==> config.mk <==
export PLATFORM = ihp-sg13g2
export DESIGN_NAME = hv_job_sequencer
export DESIGN_NICKNAME = d
export VERILOG_FILES = /design/src/rtl/hv_pkg.sv /design/src/rtl/hv_stall_timer.sv /design/src/rtl/hv_job_sequencer.sv
export SDC_FILE = /design/constraint.sdc
export NUM_CORES = 1
export LEC_CHECK = 0
export ABC_AREA = 1
export BUFFER_PORTS_ARGS = -buffer_cell sg13g2_buf_2
export CAP_MARGIN = 10
export CORE_ASPECT_RATIO = 1.1
export CORE_MARGIN = 20
export CORE_UTILIZATION = 56
export CTS_CLUSTER_DIAMETER = 30
export DETAILED_ROUTE_END_ITERATION = 8
export PLACE_DENSITY = 0.83
export REMOVE_ABC_BUFFERS = 1
export SLEW_MARGIN = 25
export SYNTH_ARGS = -nofsm -noshare
export SYNTH_HDL_FRONTEND = slang
export SYNTH_HIERARCHICAL = 1
export SYNTH_SLANG_ARGS = --single-unit
==> constraint.sdc <==
create_clock -name AXIS_ACLK -period 2.7 [get_ports AXIS_ACLK]
set_input_delay 0.135 -clock AXIS_ACLK [delete_from_list [all_inputs] [get_ports AXIS_ACLK]]
set_output_delay 0.135 -clock AXIS_ACLK [all_outputs]
set_load 0.05 [all_outputs]
==> src/rtl/hv_pkg.sv <==
// Shared definitions for the hypervector job sequencer.
//   state_e            : sequencer states (IDLE, INIT, GAP, RUN, FLUSH)
//   ITEM_W/ADDR_W/...  : default widths used by the top and the stall timer
package hv_pkg;

  localparam int ITEM_W = 16;  // item count and mat_a width
  localparam int ADDR_W = 20;  // addr_i / addr_j width
  localparam int BEAT_W = 16;  // output beat counter width
  localparam int TMO_W  = 24;  // stall timeout counter width

  typedef enum logic [2:0] {
    ST_IDLE  = 3'd0,
    ST_INIT  = 3'd1,
    ST_GAP   = 3'd2,
    ST_RUN   = 3'd3,
    ST_FLUSH = 3'd4
  } state_e;

endpackage

==> src/rtl/hv_stall_timer.sv <==
// Stall watchdog for the RUN phase.
//   clk, rst_n : clock, asynchronous active-low reset
//   en_i       : counting enabled (sequencer in RUN)
//   hs_i       : output beat handshake this cycle (restarts the count)
//   tmo_i      : timeout in stall cycles, 0 disables the watchdog
//   expire_o   : this cycle is the tmo_i-th consecutive stall cycle
module hv_stall_timer
  import hv_pkg::*;
#(
  parameter int TMO_W = hv_pkg::TMO_W
) (
  input  logic             clk,
  input  logic             rst_n,
  input  logic             en_i,
  input  logic             hs_i,
  input  logic [TMO_W-1:0] tmo_i,
  output logic             expire_o
);

  localparam logic [TMO_W-1:0] TMO_ONE = TMO_W'(1);

  logic [TMO_W-1:0] cnt_q, cnt_d;

  // cnt_q holds the number of stall cycles already completed, so the current
  // cycle is stall number cnt_q+1; compare against tmo-1 to avoid overflow.
  assign expire_o = en_i && !hs_i && (tmo_i != '0) && (cnt_q == tmo_i - TMO_ONE);

  // NOTE: every variable written in always_comb gets a default first, so no
  // path leaves it unassigned and no latch is inferred.
  always_comb begin
    cnt_d = cnt_q;
    if (!en_i || hs_i) begin
      cnt_d = '0;
    end else if (!expire_o) begin
      cnt_d = cnt_q + TMO_ONE;
    end
  end

  // NOTE: sequential state uses non-blocking assignments so every register
  // samples pre-edge values regardless of statement order.
  always_ff @(posedge clk or negedge rst_n) begin
    if (!rst_n) begin
      cnt_q <= '0;
    end else begin
      cnt_q <= cnt_d;
    end
  end

endmodule

==> src/rtl/hv_job_sequencer.sv <==
// Sequences one hypervector encoding job: item-memory initialisation
// (matw/mat_a), a one-cycle settle gap, then the streaming run phase
// (run/last) until the last output beat, a stall timeout or an abort.
//   AXIS_ACLK, AXIS_ARESETN        : clock, asynchronous active-low reset
//   start, abort, clear            : one-cycle pulses from the register block
//   cfg_items/addr_i/addr_j/last/tmo : job geometry, latched on accepted start
//   dst_valid/dst_ready/dst_last   : output stream handshake being observed
//   matw, mat_a                    : item-memory write enable / address
//   run, last                      : datapath run enable, latched last-job flag
//   addr_i, addr_j                 : latched loop bounds
//   busy, done, err, beats, irq    : status towards the register file
module hv_job_sequencer
  import hv_pkg::*;
#(
  parameter int ITEM_W = hv_pkg::ITEM_W,
  parameter int ADDR_W = hv_pkg::ADDR_W,
  parameter int BEAT_W = hv_pkg::BEAT_W,
  parameter int TMO_W  = hv_pkg::TMO_W
) (
  input  logic              AXIS_ACLK,
  input  logic              AXIS_ARESETN,
  input  logic              start,
  input  logic              abort,
  input  logic              clear,
  input  logic [ITEM_W-1:0] cfg_items,
  input  logic [ADDR_W-1:0] cfg_addr_i,
  input  logic [ADDR_W-1:0] cfg_addr_j,
  input  logic              cfg_last,
  input  logic [TMO_W-1:0]  cfg_tmo,
  input  logic              dst_valid,
  input  logic              dst_ready,
  input  logic              dst_last,
  output logic              matw,
  output logic [ITEM_W-1:0] mat_a,
  output logic              run,
  output logic              last,
  output logic [ADDR_W-1:0] addr_i,
  output logic [ADDR_W-1:0] addr_j,
  output logic              busy,
  output logic              done,
  output logic              err,
  output logic [BEAT_W-1:0] beats,
  output logic              irq
);

  localparam logic [ITEM_W-1:0] ITEM_ONE = ITEM_W'(1);
  localparam logic [BEAT_W-1:0] BEAT_ONE = BEAT_W'(1);

  state_e            state_q;
  logic [ITEM_W-1:0] items_q, mat_a_q;
  logic [ADDR_W-1:0] addr_i_q, addr_j_q;
  logic [TMO_W-1:0]  tmo_q;
  logic [BEAT_W-1:0] beats_q;
  logic              matw_q, run_q, last_q, done_q, err_q, irq_q;

  logic hs, tmo_expire, abort_evt, tmo_evt, done_evt, end_evt;

  // Beats are only counted in RUN; the FLUSH cycle merely lets the final
  // handshake drain through the datapath.
  assign hs = (state_q == ST_RUN) && dst_valid && dst_ready;

  hv_stall_timer #(
    .TMO_W(TMO_W)
  ) u_stall_timer (
    .clk     (AXIS_ACLK),
    .rst_n   (AXIS_ARESETN),
    .en_i    (state_q == ST_RUN),
    .hs_i    (hs),
    .tmo_i   (tmo_q),
    .expire_o(tmo_expire)
  );

  // Termination priority: abort, then timeout, then normal completion.
  assign abort_evt = abort && (state_q != ST_IDLE);
  assign tmo_evt   = tmo_expire && !abort_evt;
  assign done_evt  = (state_q == ST_FLUSH) && !abort_evt;
  assign end_evt   = abort_evt || tmo_evt || done_evt;

  always_ff @(posedge AXIS_ACLK or negedge AXIS_ARESETN) begin
    if (!AXIS_ARESETN) begin
      state_q  <= ST_IDLE;
      items_q  <= '0;
      mat_a_q  <= '0;
      addr_i_q <= '0;
      addr_j_q <= '0;
      tmo_q    <= '0;
      beats_q  <= '0;
      matw_q   <= 1'b0;
      run_q    <= 1'b0;
      last_q   <= 1'b0;
      done_q   <= 1'b0;
      err_q    <= 1'b0;
      irq_q    <= 1'b0;
    end else begin
      irq_q <= end_evt;

      // A set event later in this block overrides the clear.
      if (clear) begin
        done_q <= 1'b0;
        err_q  <= 1'b0;
      end

      if (hs && !abort_evt && (beats_q != '1)) begin
        beats_q <= beats_q + BEAT_ONE;
      end

      if (end_evt) begin
        state_q <= ST_IDLE;
        matw_q  <= 1'b0;
        mat_a_q <= '0;
        run_q   <= 1'b0;
        last_q  <= 1'b0;
        if (done_evt) done_q <= 1'b1;
        else          err_q  <= 1'b1;
      end else begin
        case (state_q)
          ST_IDLE: begin
            if (start) begin
              items_q  <= cfg_items;
              addr_i_q <= cfg_addr_i;
              addr_j_q <= cfg_addr_j;
              tmo_q    <= cfg_tmo;
              last_q   <= cfg_last;
              beats_q  <= '0;
              done_q   <= 1'b0;
              err_q    <= 1'b0;
              matw_q   <= 1'b1;
              mat_a_q  <= '0;
              state_q  <= ST_INIT;
            end
          end
          ST_INIT: begin
            if (mat_a_q == items_q) begin
              matw_q  <= 1'b0;
              mat_a_q <= '0;
              state_q <= ST_GAP;
            end else begin
              mat_a_q <= mat_a_q + ITEM_ONE;
            end
          end
          ST_GAP: begin
            run_q   <= 1'b1;
            state_q <= ST_RUN;
          end
          ST_RUN: begin
            if (hs && dst_last) state_q <= ST_FLUSH;
          end
          default: state_q <= ST_IDLE;
        endcase
      end
    end
  end

  assign matw   = matw_q;
  assign mat_a  = mat_a_q;
  assign run    = run_q;
  assign last   = last_q;
  assign addr_i = addr_i_q;
  assign addr_j = addr_j_q;
  assign busy   = (state_q != ST_IDLE);
  assign done   = done_q;
  assign err    = err_q;
  assign beats  = beats_q;
  assign irq    = irq_q;

endmodule

==> results of run 1 <==
[final timing paths]
kind | startpoint | cells past startpoint | slack (ns) | endpoint
min | abort | 4 | 0.06 | done
max | tmo_q[4] | 24 | -0.37 | mat_a[9]
min in group asynchronous | AXIS_ARESETN | 2 | 0.40 | tmo_q[21]
max in group asynchronous | AXIS_ARESETN | 6 | 1.30 | addr_i[0]
min reg2reg | addr_j[13] | 1 | 0.32 | addr_j[13]
max reg2reg | tmo_q[4] | 24 | -0.37 | mat_a[9]
[logic make-up (layout without fill, tap and decap cells)]
logic type,Yosys count,in the layout,share of synthesized area (%)
xor+xnor,32,32,3.36
compound gates,67,67,4.57
buf+inv,122,527,6.17
flops,145,145,51.4
simple gates,404,404,24.8
mux,74,74,9.72
[per-layer routing]
layer | GRT usage, % | wire length, um | vias to the layer above
Metal1 | - | - | 3683
Metal4 | 2.10 | 10400 | 30
Metal2 | 39.6 | 23500 | 4353
Metal5 | 0 | 109 | -
Metal3 | 15.1 | 16100 | 1101
[metrics by stage]
| stage | utilization (%) | power, mW | setup WS [ns] |
|---|---|---|---|
| after floorplan | - | 5.99 | -1.73 |
| after global placement | 65.7 | 6.58 | -0.000516 |
| after detailed placement | 65.7 | 6.66 | -0.0852 |
| after CTS | 78.3 | 9.34 | 0.00537 |
| after global routing | 83.9 | 10.7 | -0.494 |
| final | 83.9 | 10.5 | -0.370 |
[area by class of cell]
| class | instances | share of cell area, % |
|---|---|---|
| Clock inverter | 15 | 0.411 |
| Inverter | 98 | 2.84 |
| Sequential cell | 145 | 35.8 |
| Timing Repair Buffer | 365 | 22.4 |
| Clock buffer | 49 | 7.57 |
| Multi-Input combinational cell | 577 | 31.0 |
[Yosys cell counts, types with 6 or more instances]
| cell type | instances | area share [%] |
|---|---|---|
| dfrbpq_1 | 145 | 51 |
| nand2_2 | 25 | 2.0 |
| nor3_2 | 6 | 0.71 |
| mux2_1 | 74 | 9.7 |
| buf_1 | 14 | 0.74 |
| nor2b_1 | 14 | 0.92 |
| a22oi_1 | 7 | 0.55 |
| nor2_1 | 81 | 4.3 |
| nand2b_1 | 9 | 0.59 |
| nor2_2 | 6 | 0.47 |
| o21ai_1 | 22 | 1.4 |
| xnor2_1 | 29 | 3.0 |
| inv_1 | 97 | 3.8 |
| a21oi_1 | 35 | 2.3 |
| nor3_1 | 40 | 2.6 |
| nand4_1 | 16 | 1.3 |
| nand2_1 | 139 | 7.3 |
| nand3_1 | 56 | 3.7 |
| nand3b_1 | 6 | 0.55 |
[cell usage in the layout (no fill, tap or decap), types with 3 or more instances in the layout]
cell,n
o21ai_1,22
inv_1,104
a21o_1,3
nor3_1,24
xnor2_1,29
nand3b_1,6
a21oi_2,14
dlygate4sd3_1,84
and2_1,4
xor2_1,3
nor3_2,22
buf_1,78
buf_16,30
nor2b_1,9
dfrbpq_2,3
dfrbpq_1,142
inv_2,7
nand2_2,39
nand4_1,16
nand2b_1,9
a21oi_1,21
buf_8,44
buf_2,177
a22oi_1,7
nand3_1,56
nor2_1,67
nor2b_2,5
nand2_1,125
mux2_1,74
nor2_2,20
[power by group through the flow]
stage          clock (mW)  sequential [mW]  combinational, mW
2_1_floorplan           0             4.65               1.34
3_3_place_gp            0             4.14               2.44
3_5_place_dp            0             4.16               2.50
4_1_cts              2.56             4.15               2.63
5_1_grt              2.75             4.31               3.65
6_report             2.68             4.28               3.54
[sequential cells by signal, indices dropped and copies added, names as in the netlist]
| register | cells |
|---|---|
| addr_i | 20 |
| addr_j | 20 |
| beats | 16 |
| done | 1 |
| err | 1 |
| irq | 1 |
| items_q | 16 |
| last | 1 |
| mat_a | 16 |
| matw | 1 |
| run | 1 |
| state_q | 3 |
| tmo_q | 24 |
| u_stall_timer/cnt_q | 24 |
[repair_timing]
action	CTS	global route
resized for setup	6	137
endpoints found under the hold margin	84	3
hold buffers	83	1
pin swaps	1	21
setup endpoints to repair	56	128
setup buffers	2	47
[worst max-delay path, cell delays in order (launching register included)]
cell and delay (ns):
dfrbpq_2 0.21, inv_1 0.05, nand4_1 0.17, nor3_2 0.19
buf_1 0.12, nand3_1 0.10, buf_4 0.11, buf_1 0.12
nor2_1 0.14, nor2_1 0.07, nor2_1 0.10, xnor2_1 0.16
nand3_1 0.14, nor3_2 0.11, nand3b_1 0.13, nor3_2 0.13
nor2b_2 0.06, nand2_2 0.07, nor2_2 0.05, a21oi_2 0.19
nand2_2 0.14, nor2_2 0.10, buf_1 0.09, nor2_1 0.05
nor2_1 0.11
==> flow_summary.yaml, run 1 <==
setup_path:
  crit_path_start_kind: "flop"
  worst_ep_arrival_time_ns: 3.30
  required_ns: 2.93
  crit_path_end_kind: "flop"
  cp_max_fo: 5
  worstSetupPathType: "reg2reg"
drt:
  drt_iter0_markers: 1146
  avgViaCountPerCell: 7.34
  drc_errors: 0
  routed_wl_um: 50200
  vias: 9167
  avgRoutedWirePerCell_um: 40.2
  ant_nets: 0
  dr.pass1.iters: 5
timing:
  tightestPinTransition_ns: 0.319
  hold_slack_ns: 0.0641
  drv_slew: 0
  finalSetupTns_ns: -18.89
  rsz0062_at_grt: "yes"
  setup_ws_ns: -0.370
  finalCriticalPeriod_ns: 3.07
  clock-skew-final_ns: 0.0100
  post-route-period-util_pct: 114
  max_freq_mhz: 326
  setup_viol: 117
  drv_fanout: 1
  slew-limit-headroom_pct: 87.3
  hold_violations: 0
clock_tree:
  cts_buffers: 49
  clk_latency_ns: 0.37
  cts.clk_slew.worst_paths_ns: 0.03
  cts.sinks: 145
  htree_num_levels: 5
  cts_tree: "done"
  cts.path.max_buffers: 3
  root_buffer: "buf_8"
floorplanning:
  die_w_um: 190
  tapCellCount: 0
  core_um2: 23700
  row_count: 42
  die_area_um2: 38800
  io-pin-count: 168
  initial_utilization_pct: 58.3
  die-height_um: 205
place:
  place_congestion: 0.629
  port_buffers: 167
  place_hpwl_um: 23100
  placed_area_um2: 15600
  place_inst: 1052
power_and_ir_drop:
  p_leak_nw: 477
  vdd_drop_max_v: 0.0138
  swShare_pct: 32.4
  power_density_nw_per_um2: 528
  p_clk_share_pct: 25.6
  p_comb_share_pct: 33.7
  p_seq_share_pct: 40.7
  internal-power_mw: 7.10
  switchingPower_mw: 3.40
finish:
  ff_latch_area_um2: 7110
  fin_cells: 1249
  antenna_cells: 0
  multi_input_area_um2: 6170
  final_area_um2: 19900
  drive_above_1_share_pct: 29.1
  synthToLayoutAreaGrowth_pct: 43.9
  nets: 1325
  nFillCells: 603
grt:
  first_global_vias: 7326
  gr-total-overflow: 0
  grt_pass1_wl_um: 57800
  grtUsageTotal_pct: 13.4
  antenna_found_initial: 0
  grt_max_degree: 17
synth:
  synth.distinct_cells: 29
  synth_warnings: 4
  ys_seq_area_share_pct: 51.4
  netlist_instances: 844
  synth_ff_type: "dfrbpq_1"
  syn_area_um2: 13800
  synth_seq_cells: 145
  syn_avg_cell_area_um2: 16.4
job:
  cap_violations: 0
min_path:
  hold_path_class: "in2reg"
run_status:
  status: "complete, but fails checks"
  violations: "max-fanout violations, negative setup slack"
(Power assumes the default switching activity.)
==> inputs of run 2 (changes only) <==
--- a/config.mk
+++ b/config.mk
@@ -15,6 +15,7 @@
 export DETAILED_ROUTE_END_ITERATION = 8
 export PLACE_DENSITY = 0.83
 export REMOVE_ABC_BUFFERS = 1
+export SKIP_CTS_REPAIR_TIMING = 1
 export SLEW_MARGIN = 25
 export SYNTH_ARGS = -nofsm -noshare
 export SYNTH_HDL_FRONTEND = slang
==> run 2 against run 1 <==
Effect of this change: the run still ends with max-fanout violations, negative setup slack unresolved; sequential share of layout area increased by 1.6 points; via count is 8.7% lower; count of clock-buffer cells in the layout unchanged; critical path type unchanged; highest routed layer unchanged.
==> flow_summary.yaml, run 2 (synthesis results as in run 1) <==
run_status:
  violations: "max-fanout violations, negative setup slack"
  status: "complete, but fails checks"
setup_path:
  worstSetupPathType: "reg2reg"
  crit_path_end_kind: "flop"
  required_ns: 2.95
  cp_max_fo: 5
  crit_path_start_kind: "flop"
  worst_ep_arrival_time_ns: 3.23
drt:
  routed_wl_um: 41900
  avgViaCountPerCell: 6.73
  ant_nets: 0
  drc_errors: 0
  dr.pass1.iters: 5
  vias: 8366
  avgRoutedWirePerCell_um: 33.7
  drt_iter0_markers: 761
finish:
  final_cell_mix: "buf_2 (176), dfrbpq_1 (141), nand2_1 (126)"
  final_area_um2: 19000
  final_util_pct: 80.3
  fin_cells: 1243
  synthToLayoutAreaGrowth_pct: 37.8
  antenna_cells: 0
  drive_above_1_share_pct: 25.3
  nets: 1319
  layout_commonest_cell: "buf_2"
  top_regs: "tmo_q: 24 flops, u_stall_timer/cnt_q: 24 flops"
  nFillCells: 777
timing:
  clock-skew-final_ns: 0.0103
  finalSetupTns_ns: -14.70
  post-route-period-util_pct: 110
  max_freq_mhz: 335
  hold_violations: 0
  hold_slack_ns: 0.0387
  drv_slew: 0
  rsz0062_at_grt: "yes"
  slew-limit-headroom_pct: 89.2
  drv_fanout: 1
  tightestPinTransition_ns: 0.271
  setup_ws_ns: -0.281
  setup_viol: 107
  finalCriticalPeriod_ns: 2.98
grt:
  grt_pass1_wl_um: 46500
  grt_max_degree: 17
  gr-total-overflow: 0
  grtUsageTotal_pct: 10.5
  antenna_found_initial: 0
  first_global_vias: 6528
floorplanning:
  core_um2: 23700
  die-height_um: 205
  die_w_um: 190
  initial_utilization_pct: 58.3
  row_count: 42
  tapCellCount: 0
  io-pin-count: 168
  die_area_um2: 38800
clock_tree:
  cts.sinks: 145
  cts_buffers: 49
  cts.path.max_buffers: 3
  root_buffer: "buf_8"
  htree_num_levels: 5
  clk_latency_ns: 0.37
  cts.clk_slew.worst_paths_ns: 0.03
  cts_tree: "done"
place:
  place_inst: 1052
  place_congestion: 0.629
  place_hpwl_um: 23100
  placed_area_um2: 15600
  port_buffers: 167
  pre_cts_slack_ns: -0.0852
power_and_ir_drop:
  vdd_drop_max_v: 0.0115
  power_density_nw_per_um2: 517
  p_leak_nw: 487
  power.total_mw: 9.85
job:
  cap_violations: 0
min_path:
  hold_path_class: "in2async"
==> run 2: changes by cell type in the layout (fill, tap and decap cells not counted), sizes merged <==
cell / before / now
buf: 330 / 326
dlygate4sd3: 84 / 82
==> run 2: worst max-delay path, cell delays in order, from the launching register on <==
cell and delay (ns):
dfrbpq_1 0.20, inv_2 0.07, nand4_1 0.16, nor3_2 0.20, buf_2 0.14, nand2_2 0.09
nor2_2 0.14, buf_1 0.12, nand3_1 0.17, nand2_1 0.10, xnor2_1 0.16, nand4_1 0.16
nand3b_1 0.19, nor3_2 0.16, nor2b_2 0.08, nand2_2 0.07, nor2_2 0.05, a21oi_2 0.17
inv_2 0.09, nor2_1 0.09, inv_1 0.11, nand2_1 0.10, a21oi_2 0.05
==> run 2: path summary, 6_finish.rpt <==
check	startpoint	depth (start not counted)	slack, ns	end
worst min-delay path	AXIS_ARESETN	1	0.04	tmo_q[23]
min in group AXIS_ACLK	dst_last	3	0.04	state_q[1]
worst max-delay path	tmo_q[2]	22	-0.28	mat_a[2]
max in group asynchronous	AXIS_ARESETN	5	1.72	addr_i[0]
worst max register to register	tmo_q[2]	22	-0.28	mat_a[2]
worst min register to register	beats[11]	2	0.31	beats[11]
==> run 2: where the power goes <==
part           internal (mW)  switching [mW]  total (mW)
sequential              3.84           0.384        4.23
clock                   1.77           0.858        2.63
combinational           1.18            1.81        2.99
total                   6.80            3.05        9.85
==> run 2: per-layer routing <==
metal	up-vias	global-route usage, %	routed length (um)
Metal1	3662	-	-
Metal2	3993	30.3	22500
Metal3	703	13.5	13600
Metal4	8	0.310	5810
Metal5	-	0	26
==> run 2: final cells by class <==
cell class,count,area (um2),share of cell area [%]
Timing Repair Buffer,359,3780,19.9
Multi-Input combinational cell,577,6000,31.5
Clock inverter,15,81.6,0.429
Clock buffer,49,1500,7.90
Inverter,98,546,2.87
Sequential cell,145,7110,37.4
==> inputs of run 3 (changes only) <==
--- a/config.mk
+++ b/config.mk
@@ -13,6 +13,7 @@
 export CORE_UTILIZATION = 56
 export CTS_CLUSTER_DIAMETER = 30
 export DETAILED_ROUTE_END_ITERATION = 8
+export GPL_ROUTABILITY_DRIVEN = 0
 export PLACE_DENSITY = 0.83
 export REMOVE_ABC_BUFFERS = 1
 export SKIP_CTS_REPAIR_TIMING = 1
==> constraint.sdc (replaced) <==
create_clock -name AXIS_ACLK -period 2.7 [get_ports AXIS_ACLK]
set_input_delay 0 -clock AXIS_ACLK [delete_from_list [all_inputs] [get_ports AXIS_ACLK]]
set_output_delay 0 -clock AXIS_ACLK [all_outputs]
set_load 0.05 [all_outputs]
==> run 3 against run 2 <==
Effect of this change: wire length up 3.9%; maximum frequency is 0.85% lower; design area up 2.2%; worst setup slack got worse by 0.026 ns; clock power hardly changed; critical endpoint is now mat_a[9]; the run still ends with max-fanout violations, negative setup slack unresolved; combinational power up 7.7%.
==> flow_summary.yaml, run 3 (synthesis results as in run 1) <==
place:
  port_buffers: 167
  placed_area_um2: 15700
  place_hpwl_um: 22800
timing:
  hold_slack_ns: 0.0777
  tightestPinTransition_ns: 0.289
  setup_viol: 115
  post-route-period-util_pct: 111
  drv_slew: 0
  max_freq_mhz: 333
  hold_violations: 0
  rsz0062_at_grt: "yes"
  finalCriticalPeriod_ns: 3.01
  clock-skew-final_ns: 0.0124
  slew-limit-headroom_pct: 88.5
  drv_fanout: 1
  setup_ws_ns: -0.306
clock_tree:
  cts.path.max_buffers: 3
  cts_tree: "done"
  cts.sinks: 145
  htree_num_levels: 5
  cts.clk_slew.worst_paths_ns: 0.03
  clk_latency_ns: 0.37
  root_buffer: "buf_8"
  cts_buffers: 49
setup_path:
  crit_path_end_kind: "flop"
  crit_path_start_kind: "flop"
  cp_top_family: "simple AND/OR/NAND/NOR gates"
  reg2reg_depth: 23
  cp_max_fo: 6
  worstSetupPathType: "reg2reg"
  crit_path_top_delay_cell: "nand4_1"
  cp_num_buf_inv: 3
  worstPathCellList: "inv_1 > nand4_1 > nor3_2 > buf_2 > nand2_2 > nor2_2 > nand2_1 > nand2_1 > nand2_1 > a21oi_1 > nand3_1 > nor3_2 > nand3b_1 > nor3_2 > nor2b_2 > nand2_2 > nor2_2 > a21oi_2 > nand2_2 > nor2_2 > buf_1 > nor2_1 > nor2_1"
  required_ns: 2.93
  worst_ep_arrival_time_ns: 3.23
  max_stage_delay_ns: 0.22
  worstSetupPathDepth: 23
floorplanning:
  die_w_um: 190
  initial_utilization_pct: 58.3
  core_um2: 23700
  io-pin-count: 168
  tapCellCount: 0
  die_area_um2: 38800
  row_count: 42
  die-height_um: 205
grt:
  grt_pass1_wl_um: 46100
  grtUsageTotal_pct: 10.4
  antenna_found_initial: 0
  gr-total-overflow: 0
  grt_max_degree: 17
  first_global_vias: 6602
drt:
  wl_metal4_um: 6120
  avgViaCountPerCell: 6.91
  drt_iter0_markers: 885
  dr_wl_metal3_um: 14200
  vias: 8604
  dr.pass1.iters: 5
  ant_nets: 0
  drt-metal2-wl_um: 23200
  routed_wl_um: 43500
  drc_errors: 0
  avgRoutedWirePerCell_um: 35.0
run_status:
  violations: "max-fanout violations, negative setup slack"
  status: "complete, but fails checks"
finish:
  nFillCells: 678
  layout_commonest_cell: "buf_2"
  drive_above_1_share_pct: 26.8
  synthToLayoutAreaGrowth_pct: 40.8
  antenna_cells: 0
  nets: 1321
  final_area_um2: 19500
  top_regs: "tmo_q: 24 flops, u_stall_timer/cnt_q: 24 flops"
  final_cell_mix: "buf_2 (183), dfrbpq_1 (143), nand2_1 (126)"
min_path:
  hold_path_class: "in2reg"
  whs_path_depth: 7
power_and_ir_drop:
  vdd_drop_max_v: 0.0110
  power_density_nw_per_um2: 519
  power.total_mw: 10.1
  p_leak_nw: 489
job:
  cap_violations: 0
[run 3: cell types whose count changed in the layout (fill, tap and decap cells not counted), sizes merged]
cell,change
buf,-2
dlygate4sd3,+4
[run 3: tightest hold or removal path: stages]
cell	delay (ns)
buf_2	0.06
nand2_1	0.05
nor2_2	0.07
nand2_2	0.05
a21oi_1	0.06
nor2_1	0.06
nor3_1	0.06
[run 3: per-layer routing]
metal / up-vias / global-route usage [%] / part of all wire (%)
Metal5: - / 0 / 0.087
Metal4: 12 / 0.310 / 14
Metal3: 779 / 13.4 / 33
Metal2: 4138 / 29.8 / 53
Metal1: 3675 / - / -
[run 3: path summary, 6_finish.rpt]
| path | startpoint | end | slack, ns |
|---|---|---|---|
| worst max-delay path | tmo_q[2] | mat_a[9] | -0.31 |
| worst min-delay path | dst_valid | beats[0] | 0.08 |
| worst max register to register | tmo_q[2] | mat_a[9] | -0.31 |
| worst min register to register | addr_j[0] | addr_j[0] | 0.32 |
| max in group asynchronous | AXIS_ARESETN | addr_j[18] | 1.40 |
| min in group asynchronous | AXIS_ARESETN | tmo_q[23] | 0.27 |
[run 3: metrics by stage]
stage	instances	setup slack (ns)	TNS, ns	utilization [%]
2_1_floorplan	820	-1.73	-131.57	-
3_3_place_gp	1054	0.0695	0	66.1
3_5_place_dp	1055	-0.188	-1.99	66.1
4_1_cts	1119	-0.224	-4.04	72.8
5_1_grt	1245	-0.509	-35.57	82.1
6_report	1245	-0.306	-13.20	82.1
[run 3: power breakdown]
| part | internal [mW] | switching (mW) |
|---|---|---|
| registers | 3.84 | 0.392 |
| logic | 1.36 | 1.86 |
| clock network | 1.77 | 0.866 |
| total | 6.97 | 3.12 |
[run 3: layout make-up]
class	count	area, um2	share of cell area (%)
clock inverter	15	81.6	0.420
timing repair buffer	361	4190	21.5
clock buffer	49	1500	7.73
multi-input combinational	577	6020	31.0
inverter	98	548	2.82
sequential	145	7110	36.5
